### src/rtl/ppu_pkg.sv
`default_nettype none
// ============================================================================
//  Module      : ppu_pkg
//  Description : Shared types and constants for the background fetch path.
//                Holds the fetch-phase enumeration, VRAM base addresses, the
//                dot numbers that frame the fetch and scroll-strobe windows,
//                and small helpers for walking the phase sequence.
//  Revision    : 1.0 - initial release
// ============================================================================
package ppu_pkg;

  // One 8-dot tile fetch. The numeric values equal (dot-1) mod 8 so the
  // phase derived from the dot counter can be cast straight into this type.
  typedef enum logic [3:0] {
    NT_ADDR = 4'd0,
    NT_DATA = 4'd1,
    AT_ADDR = 4'd2,
    AT_DATA = 4'd3,
    PL_ADDR = 4'd4,
    PL_DATA = 4'd5,
    PH_ADDR = 4'd6,
    PH_DATA = 4'd7,
    IDLE    = 4'd8
  } fetch_phase_t;

  localparam logic [13:0] NT_BASE            = 14'h2000;
  localparam logic [13:0] AT_BASE            = 14'h23C0;

  localparam logic [8:0]  DOT_FETCH_END      = 9'd256;
  localparam logic [8:0]  DOT_PREFETCH_START = 9'd321;
  localparam logic [8:0]  DOT_PREFETCH_END   = 9'd336;
  localparam logic [8:0]  DOT_HCOPY          = 9'd257;
  localparam logic [8:0]  VCOPY_START        = 9'd280;
  localparam logic [8:0]  VCOPY_END          = 9'd304;
  localparam logic [8:0]  DOT_DUMMY_A        = 9'd337;
  localparam logic [8:0]  DOT_DUMMY_B        = 9'd339;

  function automatic fetch_phase_t next_phase(input fetch_phase_t p);
    case (p)
      NT_ADDR: return NT_DATA;
      NT_DATA: return AT_ADDR;
      AT_ADDR: return AT_DATA;
      AT_DATA: return PL_ADDR;
      PL_ADDR: return PL_DATA;
      PL_DATA: return PH_ADDR;
      PH_ADDR: return PH_DATA;
      PH_DATA: return NT_ADDR;
      default: return IDLE;
    endcase
  endfunction

  function automatic logic is_addr_phase(input fetch_phase_t p);
    return (p == NT_ADDR) || (p == AT_ADDR) || (p == PL_ADDR) || (p == PH_ADDR);
  endfunction

endpackage
`default_nettype wire

### src/rtl/bg_addr_gen.sv
`default_nettype none
// ============================================================================
//  Module      : bg_addr_gen
//  Description : Combinational VRAM address mux for the background fetch.
//                Selects the nametable, attribute, or pattern-plane address
//                for the given phase. Data phases and IDLE yield zero.
//  Ports       : phase_i       - fetch phase being executed
//                v_addr_i      - loopy v (fineY, NT, coarseY, coarseX)
//                nt_byte_i     - tile index latched from the nametable
//                pattern_sel_i - background pattern table select
//                addr_o        - 14-bit VRAM address
//  Revision    : 1.0 - initial release
// ============================================================================
module bg_addr_gen
  import ppu_pkg::*;
(
  input  fetch_phase_t phase_i,
  input  logic [14:0]  v_addr_i,
  input  logic [7:0]   nt_byte_i,
  input  logic         pattern_sel_i,
  output logic [13:0]  addr_o
);

  always_comb begin
    addr_o = '0;
    case (phase_i)
      NT_ADDR: addr_o = NT_BASE | {2'b00, v_addr_i[11:0]};
      // Attribute byte covers a 4x4 tile block: nametable select, then
      // coarseY/4 in bits 5:3 and coarseX/4 in bits 2:0.
      AT_ADDR: addr_o = AT_BASE | {2'b00, v_addr_i[11:10], 4'b0000,
                                   v_addr_i[9:7], v_addr_i[4:2]};
      // Pattern planes: 16 bytes per tile, fine Y selects the row, bit 3
      // picks the high plane.
      PL_ADDR: addr_o = {1'b0, pattern_sel_i, nt_byte_i, 1'b0, v_addr_i[14:12]};
      PH_ADDR: addr_o = {1'b0, pattern_sel_i, nt_byte_i, 1'b1, v_addr_i[14:12]};
      default: addr_o = '0;
    endcase
  end

endmodule
`default_nettype wire

### src/rtl/background_tile_fetcher.sv
`default_nettype none
// ============================================================================
//  Module      : background_tile_fetcher
//  Description : Sequences the 8-dot background fetch (NT, AT, PL, PH),
//                drives VRAM address/read, hands completed tiles to the
//                pixel shifter with a load pulse, and issues the scroll
//                increment/copy strobes. All outputs are registered.
//  Ports       : clock, reset     - clock, synchronous active-high reset
//                clock_EN         - dot enable; state advances only when high
//                rendering_EN     - rendering enabled
//                dot, scanline    - raster position from the timing block
//                vAddr            - current loopy v
//                patternSel       - background pattern table select
//                vramData         - VRAM read data
//                vramAddr/vramRead- VRAM address and read strobe
//                tileLowByte/tileHighByte/tileAttr - next tile to shifter
//                loadIn           - shifter load pulse
//                incHorizontal/incVertical/copyHorizontal/copyVertical
//                                 - scroll register strobes
//  Revision    : 1.0 - initial release
// ============================================================================
module background_tile_fetcher
  import ppu_pkg::*;
#(
  parameter int PRERENDER_LINE    = 261,
  parameter int LAST_VISIBLE_LINE = 239
) (
  input  logic        clock,
  input  logic        reset,
  input  logic        clock_EN,
  input  logic        rendering_EN,
  input  logic [8:0]  dot,
  input  logic [8:0]  scanline,
  input  logic [14:0] vAddr,
  input  logic        patternSel,
  input  logic [7:0]  vramData,
  output logic [13:0] vramAddr,
  output logic        vramRead,
  output logic [7:0]  tileLowByte,
  output logic [7:0]  tileHighByte,
  output logic [1:0]  tileAttr,
  output logic        loadIn,
  output logic        incHorizontal,
  output logic        incVertical,
  output logic        copyHorizontal,
  output logic        copyVertical
);

  // --------------------------------------------------------------------------
  // Raster decode
  // --------------------------------------------------------------------------
  logic         active_line;
  logic         render_line;
  logic         fetch_window;
  logic         dummy_fetch;
  logic         load_window;
  logic [2:0]   phase;
  fetch_phase_t phase_now;

  assign active_line = (scanline <= 9'(LAST_VISIBLE_LINE)) ||
                       (scanline == 9'(PRERENDER_LINE));
  assign render_line = active_line && rendering_EN;

  assign fetch_window = render_line &&
                        (((dot >= 9'd1) && (dot <= DOT_FETCH_END)) ||
                         ((dot >= DOT_PREFETCH_START) && (dot <= DOT_PREFETCH_END)));

  // (dot-1) mod 8 only depends on the low three bits of dot.
  assign phase     = dot[2:0] - 3'd1;
  assign phase_now = fetch_phase_t'({1'b0, phase});

  assign dummy_fetch = render_line && ((dot == DOT_DUMMY_A) || (dot == DOT_DUMMY_B));

  // Loads land one dot after each tile completes, including the dot just
  // past the end of each fetch run (257 and 337).
  assign load_window = ((dot >= 9'd9)   && (dot <= DOT_HCOPY)) ||
                       ((dot >= 9'd329) && (dot <= DOT_DUMMY_A));

  // --------------------------------------------------------------------------
  // Phase tracking. A tile only starts at an NT_ADDR-aligned dot, and a
  // running tile only continues while the dot keeps stepping in sequence.
  // After reset or a rendering drop we therefore sit in IDLE until the next
  // tile boundary and never transfer a half-fetched tile.
  // --------------------------------------------------------------------------
  fetch_phase_t phase_q, phase_d;

  always_comb begin
    phase_d = IDLE;
    if (fetch_window &&
        ((phase == 3'd0) || ((phase_q != IDLE) && (next_phase(phase_q) == phase_now)))) begin
      phase_d = phase_now;
    end
  end

  // --------------------------------------------------------------------------
  // Address generation
  // --------------------------------------------------------------------------
  logic [7:0]   nt_byte_q, nt_byte_d;
  fetch_phase_t gen_phase;
  logic [13:0]  gen_addr;

  assign gen_phase = dummy_fetch ? NT_ADDR : phase_d;

  bg_addr_gen u_addr_gen (
    .phase_i       (gen_phase),
    .v_addr_i      (vAddr),
    .nt_byte_i     (nt_byte_q),
    .pattern_sel_i (patternSel),
    .addr_o        (gen_addr)
  );

  // Attribute quadrant: shift of {coarseY[1], coarseX[1], 0} expressed as a
  // 2-bit field select.
  logic [1:0] attr_sel;
  always_comb begin
    case ({vAddr[6], vAddr[1]})
      2'b00:   attr_sel = vramData[1:0];
      2'b01:   attr_sel = vramData[3:2];
      2'b10:   attr_sel = vramData[5:4];
      default: attr_sel = vramData[7:6];
    endcase
  end

  // --------------------------------------------------------------------------
  // Next-state logic
  // --------------------------------------------------------------------------
  logic [13:0] vram_addr_q, vram_addr_d;
  logic        vram_read_q, vram_read_d;
  logic [1:0]  attr_bits_q, attr_bits_d;
  logic [7:0]  pend_low_q,  pend_low_d;
  logic [7:0]  tile_low_q,  tile_low_d;
  logic [7:0]  tile_high_q, tile_high_d;
  logic [1:0]  tile_attr_q, tile_attr_d;
  logic        load_q, load_d;
  logic        inc_h_q, inc_h_d;
  logic        inc_v_q, inc_v_d;
  logic        copy_h_q, copy_h_d;
  logic        copy_v_q, copy_v_d;

  always_comb begin
    vram_addr_d = vram_addr_q;
    vram_read_d = 1'b0;
    nt_byte_d   = nt_byte_q;
    attr_bits_d = attr_bits_q;
    pend_low_d  = pend_low_q;
    tile_low_d  = tile_low_q;
    tile_high_d = tile_high_q;
    tile_attr_d = tile_attr_q;

    if (!rendering_EN) begin
      vram_addr_d = '0;
    end else if (dummy_fetch || is_addr_phase(phase_d)) begin
      vram_addr_d = gen_addr;
      vram_read_d = 1'b1;
    end

    case (phase_d)
      NT_DATA: nt_byte_d   = vramData;
      AT_DATA: attr_bits_d = attr_sel;
      PL_DATA: pend_low_d  = vramData;
      // High plane goes straight to the output together with the pending
      // low plane and attribute, so no separate high-plane holding register.
      PH_DATA: begin
        tile_low_d  = pend_low_q;
        tile_high_d = vramData;
        tile_attr_d = attr_bits_q;
      end
      default: ;
    endcase

    load_d   = render_line && (phase == 3'd0) && load_window;
    inc_h_d  = fetch_window && (phase == 3'd7);
    inc_v_d  = render_line && (dot == DOT_FETCH_END);
    copy_h_d = render_line && (dot == DOT_HCOPY);
    copy_v_d = render_line && (scanline == 9'(PRERENDER_LINE)) &&
               (dot >= VCOPY_START) && (dot <= VCOPY_END);
  end

  // --------------------------------------------------------------------------
  // Registers
  // --------------------------------------------------------------------------
  always_ff @(posedge clock) begin
    if (reset) begin
      phase_q     <= IDLE;
      vram_addr_q <= '0;
      vram_read_q <= 1'b0;
      nt_byte_q   <= '0;
      attr_bits_q <= '0;
      pend_low_q  <= '0;
      tile_low_q  <= '0;
      tile_high_q <= '0;
      tile_attr_q <= '0;
      load_q      <= 1'b0;
      inc_h_q     <= 1'b0;
      inc_v_q     <= 1'b0;
      copy_h_q    <= 1'b0;
      copy_v_q    <= 1'b0;
    end else if (clock_EN) begin
      phase_q     <= phase_d;
      vram_addr_q <= vram_addr_d;
      vram_read_q <= vram_read_d;
      nt_byte_q   <= nt_byte_d;
      attr_bits_q <= attr_bits_d;
      pend_low_q  <= pend_low_d;
      tile_low_q  <= tile_low_d;
      tile_high_q <= tile_high_d;
      tile_attr_q <= tile_attr_d;
      load_q      <= load_d;
      inc_h_q     <= inc_h_d;
      inc_v_q     <= inc_v_d;
      copy_h_q    <= copy_h_d;
      copy_v_q    <= copy_v_d;
    end
  end

  assign vramAddr       = vram_addr_q;
  assign vramRead       = vram_read_q;
  assign tileLowByte    = tile_low_q;
  assign tileHighByte   = tile_high_q;
  assign tileAttr       = tile_attr_q;
  assign loadIn         = load_q;
  assign incHorizontal  = inc_h_q;
  assign incVertical    = inc_v_q;
  assign copyHorizontal = copy_h_q;
  assign copyVertical   = copy_v_q;

endmodule
`default_nettype wire
### config.mk
export PLATFORM = ihp-sg13g2
export DESIGN_NAME = background_tile_fetcher
export DESIGN_NICKNAME = d
export VERILOG_FILES = /design/src/rtl/ppu_pkg.sv /design/src/rtl/bg_addr_gen.sv /design/src/rtl/background_tile_fetcher.sv
export SDC_FILE = /design/constraint.sdc
export NUM_CORES = 1
export LEC_CHECK = 0
export BUFFER_PORTS_ARGS = -buffer_cell sg13g2_buf_2
export CORE_ASPECT_RATIO = 1.4
export CORE_MARGIN = 25
export CORE_UTILIZATION = 45
export CTS_CLUSTER_SIZE = 4
export DETAILED_ROUTE_END_ITERATION = 6
export PLACE_DENSITY = 0.76
export SLEW_MARGIN = 20
export SYNTH_ARGS = -nofsm -noshare
export SYNTH_HDL_FRONTEND = slang
export SYNTH_SLANG_ARGS = --single-unit
### constraint.sdc
create_clock -name clock -period 2.22 [get_ports clock]
set_input_delay 0.222 -clock clock [delete_from_list [all_inputs] [get_ports clock]]
set_output_delay 0.222 -clock clock [all_outputs]
set_load 0.005 [all_outputs]
==> flow_metrics.py, run 1 <==
metrics = {
    "clock_tree": {
        "htreeDepth": 4,
        "postCtsHoldBufs": 0,
        "tritoncts_sinks": 63,
        "cts_tree": "done",
        "cts-buffers-inserted": 17,
        "cts-root-buf": "buf_4",
        "clk_path_buf_depth": 2,
        "worst_skew_pair.late_latency_ps": 340,
        "cts.reportedPaths.clkPinSlew_ps": 30,
        "post-cts-setup-buffer-count": 0,
        "cts_resized": 0,
    },
    "layout": {
        "final_core_utilization_pct": 58.16,
        "flow.area_growth_from_synthesis_pct": 24.32,
        "stdcell_area_sq_um": 7902,
        "nNetsFinal": 602,
        "final.fill_count": 772,
        "antenna_cells": 0,
        "final_layout_size_suffix_gt1_share_pct": 19.28,
    },
    "drt": {
        "detailroute.wirelength.metal4_um": 320,
        "final_antenna_net_count": 0,
        "routedWlPerCell_um": 24.78,
        "sum_of_routed_wire_length_over_all_layers_um": 13750,
        "post-route-drc-count": 0,
        "drt_pass_1_iters": 5,
        "drt-metal2-wl_um": 8070,
        "dr_wl_metal3_um": 5344,
        "num_vias": 3155,
        "route.detailed.vias_per_inst": 5.685,
        "drt_iter0_drc": 162,
    },
    "pwr": {
        "internal_power_mw": 2.147,
        "power.switching_fraction_pct": 15.98,
        "combPwrFrac_pct": 6.2,
        "power_density_over_cell_area_nw_per_um2": 323.4,
        "sequentialPowerShare_pct": 60.4,
        "static_leakage_power_nw": 388.7,
        "clock_power_share_pct": 33.4,
        "net-switching-power_mw": 0.4083,
        "vdd_ir_drop_max_mv": 3.274,
    },
    "yosys": {
        "synthesis.yosys.warnings": 1,
        "ys_dominant_reg_cell": "dfrbpq_1",
        "yosys-top-cells-count": "dfrbpq_1 (63), a21oi_1 (51), nand2_1 (35)",
        "synth_cell_types": 36,
        "post_synth.cell_area_avg_sq_um": 16.68,
        "synth_top_area_share_pct": 48.56,
        "synth-seq-area-share_pct": 48.56,
        "synth_area_leader_cell": "dfrbpq_1",
        "synth-seq-cells": 63,
        "syn_area_sq_um": 6356,
        "synthMostInstantiatedCell": "dfrbpq_1",
        "synth_top_cells_by_area": "dfrbpq_1 (49%), a21oi_1 (7.3%), mux2_1 (5.4%)",
        "netlist_instances": 381,
    },
    "sta": {
        "finalCriticalPeriod_ps": 1716,
        "report.final.setup_viol": 0,
        "pin_slew_with_the_least_headroom_to_its_limit_ps": 407.5,
        "post-route-period-util_pct": 77.31,
        "timing_max_transition_violations_final": 0,
        "final_hold_viol_count": 0,
        "rsz_0062_raised_after_global_routing": "no",
        "clock.fmax_mhz": 582.7,
        "fin_skew_ps": 5.394,
        "pins_over_their_fanout_limit": 1,
        "fin_tns_setup_ps": 0,
        "timing.slew.headroom_pct": 83.75,
    },
    "run_status": {
        "run_status": "complete, but fails checks",
        "violations": "fanout limit",
    },
    "floorplanning": {
        "fp.dieArea_sq_um": 28680,
        "ios": 84,
        "starting_utilization_of_the_core_area_pct": 46.78,
        "fp-row-count": 36,
        "core_area_sq_um": 13590,
        "die-width_um": 150.4,
        "die_h_um": 190.6,
        "tapcell.inserted": 0,
    },
    "worst_setup_path": {
        "timing.setup.critical_path_class": "reg2reg",
        "timing.critical_path.fanout_max": 8,
        "worst-endpoint-required_ps": 2430,
        "worstSetupStartpointType": "flop",
        "timing.critical_path.arrival_ps": 1920,
        "worstSetupEndpointType": "flop",
    },
    "worst_hold_path": {
        "hp-start": "vramData[0]",
        "timing.hold.worst.class": "in2reg",
    },
    "global_route": {
        "globalRouteTotalUtil_pct": 6.691,
        "grt_max_degree": 17,
        "grt.overflow.total": 0,
        "antenna_found_initial": 0,
        "first_global_vias": 3151,
        "global_route_wire_length_before_repair_um": 20880,
    },
    "placement": {
        "detailedPlacementHpwl_um": 11390,
        "placed_area_sq_um": 7504,
        "gp_congestion": 0.5406,
        "port-buffer-count": 83,
    },
    "run": {
        "timing.max_cap.violations": 0,
    },
}
## power groups by stage
stage	Combinational (mW)	Clock, mW	Sequential (mW)
finish	0.158	0.854	1.54
floorplan	0.0919	0	1.56
global route	0.176	0.923	1.54
detailed placement	0.155	0	1.56
CTS	0.156	0.874	1.54
global placement	0.151	0	1.56
## final timing paths
path / end / cells past startpoint / slack (ps)
setup reg to reg: tileHighByte[4]$_SDFFE_PP0P_ / 8 / 500
setup / recovery: tileHighByte[4]$_SDFFE_PP0P_ / 8 / 500
hold / removal: tileHighByte[0]$_SDFFE_PP0P_ / 3 / 80
hold reg to reg: tileAttr[0]$_SDFFE_PP0P_ / 2 / 290
## state kept, by name (all words and copies together), names as in the netlist, named ones only
register,count
tileHighByte,8
copyHorizontal,1
copyVertical,1
pend_low_q,8
nt_byte_q,8
tileAttr,2
loadIn,1
incHorizontal,1
phase_q,4
vramRead,1
attr_bits_q,2
tileLowByte,8
vramAddr,14
incVertical,1
## routing by layer
| metal | share of wire, % | vias up | track usage, % |
|---|---|---|---|
| Metal5 | 0.12 | - | 0 |
| Metal4 | 2.3 | 2 | 0 |
| Metal2 | 59 | 1416 | 18.44 |
| Metal1 | - | 1675 | - |
| Metal3 | 39 | 62 | 9.273 |
## cell usage in the layout, fill, tap and decap left out, types with 2 or more instances in the layout
cell / n
nor2_1: 21
or2_1: 3
mux2_1: 19
nor2b_1: 33
a21oi_1: 51
xor2_1: 3
dfrbpq_1: 63
nor3_1: 8
nand2_1: 35
o21ai_1: 17
mux4_1: 2
tiehi: 63
xnor2_1: 4
nor4_1: 4
nand4_1: 7
buf_2: 83
buf_1: 33
and2_1: 6
buf_8: 16
a221oi_1: 4
nand3b_1: 6
nand2b_1: 28
or3_2: 2
a22oi_1: 18
nand3_1: 9
inv_1: 7
## cell type report
class | instances | area [sq um] | share of cell area, %
clock buffers | 17 | 391.9 | 4.960
clock inverters | 1 | 5.443 | 0.06889
inverters | 6 | 32.66 | 0.4133
multi-input cells | 289 | 2936 | 37.15
flip-flops and latches | 63 | 3086 | 39.06
tie cells | 63 | 457.2 | 5.786
repair buffers | 116 | 992.5 | 12.56
## critical path, cell delays in order, from the launching register on
cell and delay, ps:
dfrbpq_1 170, xor2_1 120, or4_1 200, a221oi_1 240
o21ai_1 180, nor3_2 290, buf_1 230, nand2_1 90
a21oi_1 80
## per-stage QoR
stage | instances | power, mW | worst slack, ps | hold slack [ps]
6_report | 555 | 2.555 | 503.7 | 79.54
5_1_grt | 555 | 2.642 | 352.3 | 59.72
4_1_cts | 555 | 2.573 | 508.2 | 65.38
3_5_place_dp | 537 | 1.714 | 261.3 | 285.9
2_1_floorplan | 443 | 1.650 | 597.0 | 266.4
3_3_place_gp | 537 | 1.710 | 341.8 | 280.0
## cell families (layout without fill, tap and decap cells)
logic type      Yosys count  after routing  share of synthesized area [%]
compound gates           91             91                          13.89
flops                    63             63                          48.56
xor+xnor                  7              7                          1.599
other cells               1             63                         0.1142
simple gates            170            170                          24.07
mux                      21             21                          6.624
buf+inv                  28            140                          5.139
No activity file was read; power rests on OpenSTA's default activity.
==> inputs of run 2 (changes only) <==
Settings changed: PLACE_DENSITY 0.76 to 0.78.
Clock period 2.22 ns to 1.47 ns, I/O delays scaled along.
==> flow_metrics.py, run 2 (synthesis results as in run 1) <==
metrics = {
    "drt": {
        "drt-metal2-wl_um": 9045,
        "dr_wl_metal3_um": 5587,
        "final_antenna_net_count": 0,
        "num_vias": 3452,
        "drt_iter0_drc": 159,
        "routedWlPerCell_um": 25.03,
        "detailroute.wirelength.metal4_um": 580,
        "route.detailed.vias_per_inst": 5.668,
        "post-route-drc-count": 0,
        "drt_pass_1_iters": 4,
        "sum_of_routed_wire_length_over_all_layers_um": 15250,
    },
    "worst_setup_path": {
        "timing.critical_path.fanout_max": 8,
        "timing.critical_path.arrival_ps": 1810,
        "reg2reg_depth": 8,
        "worst-endpoint-required_ps": 1680,
        "timing.setup.critical_path_class": "reg2reg",
        "crit_path_top_delay_cell": "a221oi_1",
        "worstSetupEndpointType": "flop",
        "cpPeakStageDelay_ps": 230,
        "worst_path_bufs_invs": 1,
        "crit-reg2reg-capture": "pend_low_q[3]$_SDFFE_PP0P_",
        "crit_family": "simple AND/OR/NAND/NOR gates",
        "ff2ff_setup_slack_ps": -130,
        "critical_path.cell_chain": "xor2_1, or4_1, a221oi_1, o21ai_1, nor2_2, and3_1, buf_8, mux2_1",
        "worstSetupStartpointType": "flop",
    },
    "worst_hold_path": {
        "timing.hold.worst.class": "in2reg",
        "min_delay_path_depth": 3,
        "hp-start": "vAddr[5]",
        "holdPathEnd": "vramAddr[5]$_SDFFE_PP0P_",
    },
    "floorplanning": {
        "tapcell.inserted": 0,
        "die-width_um": 150.4,
        "starting_utilization_of_the_core_area_pct": 46.78,
        "core_area_sq_um": 13590,
        "ios": 84,
        "fp.dieArea_sq_um": 28680,
        "fp-row-count": 36,
        "die_h_um": 190.6,
    },
    "layout": {
        "multiInputGateArea_sq_um": 3130,
        "final-instance-count-excl-fill": 609,
        "register_area_sq_um": 3086,
        "largest_register_ffs": 14,
        "stdcell_area_sq_um": 8885,
        "nNetsFinal": 656,
        "mostFrequentLayoutCell": "buf_2",
        "mostFrequentLayoutCells": "buf_2 (86), dfrbpq_1 (63), tiehi (63)",
        "flow.area_growth_from_synthesis_pct": 39.79,
        "final_layout_size_suffix_gt1_share_pct": 26.60,
        "antenna_cells": 0,
        "final.fill_count": 685,
    },
    "sta": {
        "finalCriticalPeriod_ps": 1600,
        "final_hold_viol_count": 0,
        "pins_over_their_fanout_limit": 1,
        "finalHoldWorstSlack_ps": 24.10,
        "rsz_0062_raised_after_global_routing": "yes",
        "fin_skew_ps": 2.820,
        "pin_slew_with_the_least_headroom_to_its_limit_ps": 224.4,
        "post-route-period-util_pct": 108.8,
        "timing.slew.headroom_pct": 91.05,
        "report.final.setup_viol": 42,
        "timing_max_transition_violations_final": 0,
        "clock.fmax_mhz": 625.1,
        "postLayoutSetupSlackWorst_ps": -129.7,
    },
    "placement": {
        "placed_area_sq_um": 7985,
        "port-buffer-count": 83,
        "numPlacedInstances": 578,
        "detailedPlacementHpwl_um": 12040,
        "gp_congestion": 0.5422,
    },
    "clock_tree": {
        "htreeDepth": 4,
        "cts-buffers-inserted": 17,
        "cts.reportedPaths.clkPinSlew_ps": 30,
        "cts-root-buf": "buf_4",
        "tritoncts_sinks": 63,
        "clk_path_buf_depth": 2,
        "worst_skew_pair.late_latency_ps": 330,
        "cts_tree": "done",
    },
    "pwr": {
        "vdd_ir_drop_max_mv": 3.172,
        "power_density_over_cell_area_nw_per_um2": 441.9,
        "static_leakage_power_nw": 350.5,
    },
    "global_route": {
        "first_global_vias": 3418,
        "grt.overflow.total": 0,
        "grt_max_degree": 17,
        "antenna_found_initial": 0,
        "global_route_wire_length_before_repair_um": 22830,
        "globalRouteTotalUtil_pct": 7.284,
    },
    "run_status": {
        "run_status": "complete, but fails checks",
        "violations": "fanout limit, setup timing",
    },
    "run": {
        "timing.max_cap.violations": 0,
    },
}
-- run 2: cell types whose count changed in the layout (fill, tap and decap cells not counted), moves of 5 or more --
cell,previous run,this run
nand2_2,0,15
buf_8,16,22
dlygate4sd3_1,0,9
nor3_2,1,6
a21oi_1,51,34
buf_1,33,61
nor3_1,8,3
nand2_1,35,20
a21oi_2,0,17
buf_16,0,5
-- run 2: cell type report --
class,count,area share (%)
flip-flops and latches,63,34.74
clock inverters,1,0.06126
inverters,6,0.3676
tie cells,63,5.146
repair buffers,170,20.05
clock buffers,17,4.411
multi-input cells,289,35.23
-- run 2: stage by stage --
stage,TNS (ps),worst slack (ps),power (mW),util (%)
after floorplan,-260.3,-26.31,2.492,-
after global placement,-3918,-130.0,2.610,58.77
after detailed placement,-5013,-146.1,2.617,58.77
after CTS,-260.1,-39.53,3.928,62.62
after global routing,-8312,-242.2,4.049,65.40
final,-2923,-129.7,3.926,65.40
-- run 2: worst max-delay path by stage --
stage          startpoint                           end  slack, ps  cells past startpoint
2_1_floorplan      dot[1]    pend_low_q[0]$_SDFFE_PP0P_        -30                      8
3_3_place_gp       dot[1]  tileHighByte[3]$_SDFFE_PP0P_       -130                     11
3_5_place_dp       dot[1]  tileHighByte[3]$_SDFFE_PP0P_       -150                     11
4_1_cts              flop    pend_low_q[3]$_SDFFE_PP0P_        -40                      8
5_1_grt              flop    pend_low_q[3]$_SDFFE_PP0P_       -240                      8
6_report             flop    pend_low_q[3]$_SDFFE_PP0P_       -130                      8
-- run 2: tightest hold or removal path, cell delays in order --
cell	delay (ps)
buf_2	60
a21oi_2	60
a21oi_2	50
-- run 2: layer usage --
metal / global-route usage (%) / part of all wire [%] / up-vias
Metal2: 20.74 / 59 / 1547
Metal3: 9.436 / 37 / 117
Metal1: - / - / 1783
Metal5: 0 / 0.20 / -
Metal4: 0.1579 / 3.8 / 5
-- run 2: repair_timing --
item	CTS	global route
hold buffers	6	3
setup buffers	3	4
endpoints found under the setup margin	24	53
pin swaps	5	27
resized for setup	1	37
hold endpoints to repair	6	3
-- run 2: report_power, final --
part           switching [mW]  internal [mW]  total (mW)
Combinational           0.165          0.129       0.294
Clock                   0.479          0.821        1.30
Sequential            0.00489           2.33        2.33
Total                   0.649           3.28        3.93
==> inputs of run 3 (changes only) <==
Settings changed: BUFFER_PORTS_ARGS -buffer_cell sg13g2_buf_2 to default, CORE_MARGIN 25 to 20, DONT_BUFFER_PORTS from default to 1, PLACE_DENSITY 0.78 to 0.69.
Clock period 1.47 ns to 1.8 ns, I/O delays scaled along.
==> flow_metrics.py, run 3 (synthesis results as in run 1) <==
metrics = {
    "floorplanning": {
        "fp.dieArea_sq_um": 25370,
        "die_h_um": 180.6,
        "die-width_um": 140.4,
        "fp-row-count": 36,
        "starting_utilization_of_the_core_area_pct": 46.78,
        "tapcell.inserted": 0,
        "core_area_sq_um": 13590,
        "ios": 84,
    },
    "layout": {
        "final_layout_size_suffix_gt1_share_pct": 5.499,
        "nNetsFinal": 538,
        "antenna_cells": 0,
        "final_core_utilization_pct": 55.25,
        "mostFrequentLayoutCells": "dfrbpq_1 (63), tiehi (63), a21oi_1 (51)",
        "flow.area_growth_from_synthesis_pct": 18.10,
        "largest_register_ffs": 14,
    },
    "worst_setup_path": {
        "timing.critical_path.fanout_max": 8,
        "worstSetupStartpointType": "flop",
        "timing.critical_path.arrival_ps": 1910,
        "reg2reg_depth": 7,
        "timing.setup.critical_path_class": "reg2reg",
        "worst-endpoint-required_ps": 2010,
        "ff2ff_setup_slack_ps": 110,
        "crit-reg2reg-capture": "pend_low_q[7]$_SDFFE_PP0P_",
        "worstSetupEndpointType": "flop",
    },
    "drt": {
        "post-route-drc-count": 0,
        "route.detailed.vias_per_inst": 5.919,
        "drt_pass_1_iters": 4,
        "drt_iter0_drc": 227,
        "sum_of_routed_wire_length_over_all_layers_um": 13430,
        "num_vias": 2906,
        "routedWlPerCell_um": 27.36,
        "final_antenna_net_count": 0,
    },
    "clock_tree": {
        "cts-buffers-inserted": 17,
        "cts-root-buf": "buf_4",
        "cts_resized": 0,
        "postCtsHoldBufs": 20,
        "clk_path_buf_depth": 2,
        "htreeDepth": 4,
        "worst_skew_pair.late_latency_ps": 330,
        "cts.reportedPaths.clkPinSlew_ps": 30,
        "cts_tree": "done",
        "tritoncts_sinks": 63,
        "post-cts-setup-buffer-count": 0,
    },
    "sta": {
        "timing.slew.headroom_pct": 85.17,
        "final_hold_viol_count": 0,
        "pin_slew_with_the_least_headroom_to_its_limit_ps": 371.8,
        "fin_tns_setup_ps": 0,
        "post-route-period-util_pct": 94.03,
        "timing_max_transition_violations_final": 0,
        "rsz_0062_raised_after_global_routing": "no",
        "report.final.setup_viol": 0,
        "finalCriticalPeriod_ps": 1693,
        "fin_skew_ps": 4.195,
        "pins_over_their_fanout_limit": 1,
        "clock.fmax_mhz": 590.8,
    },
    "global_route": {
        "grt.overflow.total": 0,
        "global_route_wire_length_before_repair_um": 19640,
        "globalRouteTotalUtil_pct": 7.101,
        "antenna_found_initial": 0,
        "first_global_vias": 2868,
        "grt_max_degree": 38,
    },
    "placement": {
        "gp_congestion": 0.5350,
        "detailedPlacementHpwl_um": 9889,
        "port-buffer-count": 0,
    },
    "worst_hold_path": {
        "min_delay_path_depth": 2,
        "holdPathEnd": "nt_byte_q[1]$_SDFFE_PP0P_",
        "timing.hold.worst.class": "in2reg",
        "hp-start": "reset",
    },
    "pwr": {
        "vdd_ir_drop_max_mv": 4.143,
        "static_leakage_power_nw": 415.0,
        "power_density_over_cell_area_nw_per_um2": 415.9,
    },
    "run": {
        "timing.max_cap.violations": 0,
    },
    "run_status": {
        "run_status": "complete, but fails checks",
        "violations": "fanout limit",
    },
}
-- run 3: cell types whose count changed in the layout (fill, tap and decap cells not counted), moves of 15 or more --
cell     before  now
a21oi_2      17    0
a21oi_1      34   51
buf_1        61   27
nand2_2      15    0
nand2_1      20   35
buf_2        86    2
-- run 3: report_power, final --
part	switching (mW)	internal (mW)	total, mW
Clock	0.384	0.670	1.05
Sequential	0.00524	1.90	1.91
Combinational	0.0892	0.0728	0.162
-- run 3: how the worst max path moves through the flow --
stage,from,endpoint,cells after the start,slack [ps]
4_1_cts,flop,pend_low_q[7]$_SDFFE_PP0P_,7,120
5_1_grt,flop,pend_low_q[3]$_SDFFE_PP0P_,7,10
3_3_place_gp,dot[1],vramAddr[10]$_SDFFE_PP0P_,9,140
6_report,flop,pend_low_q[7]$_SDFFE_PP0P_,7,110
3_5_place_dp,dot[1],vramAddr[5]$_SDFFE_PP0P_,9,60
2_1_floorplan,dot[1],pend_low_q[0]$_SDFFE_PP0P_,8,220
-- run 3: cell type report --
class	count	area, sq um
tie cells	63	457.2
fillers	750	6080
multi-input cells	289	2936
clock buffers	17	391.9
flip-flops and latches	63	3086
clock inverters	1	5.443
repair buffers	52	596.9
inverters	6	32.66
-- run 3: stage by stage --
step | instance area (sq um) | instances | hold slack [ps] | setup slack (ps) | power, mW
final | 7506 | 491 | 10.11 | 107.4 | 3.122
after CTS | 7430 | 483 | 0.02265 | 119.4 | 3.135
after global placement | 6706 | 445 | 252.0 | 139.5 | 2.035
after detailed placement | 6706 | 445 | 250.4 | 64.49 | 2.036
after global routing | 7506 | 491 | 0.1975 | 11.38 | 3.215
after floorplan | 6806 | 443 | 266.4 | 219.0 | 2.035
-- run 3: layer usage --
| metal | vias to the layer above | wire [um] | track usage (%) |
|---|---|---|---|
| Metal5 | - | 1 | 0 |
| Metal3 | 63 | 5765 | 10.69 |
| Metal4 | 2 | 293 | 0 |
| Metal1 | 1549 | - | - |
| Metal2 | 1292 | 7372 | 18.59 |
-- run 3: critical path, cell delays in order, from the launching register on --
cell and delay [ps]:
dfrbpq_1 170, xor2_1 120, or4_1 200, a221oi_1 240, o21ai_1 170, nor2_2 130
and3_1 320, mux2_1 220
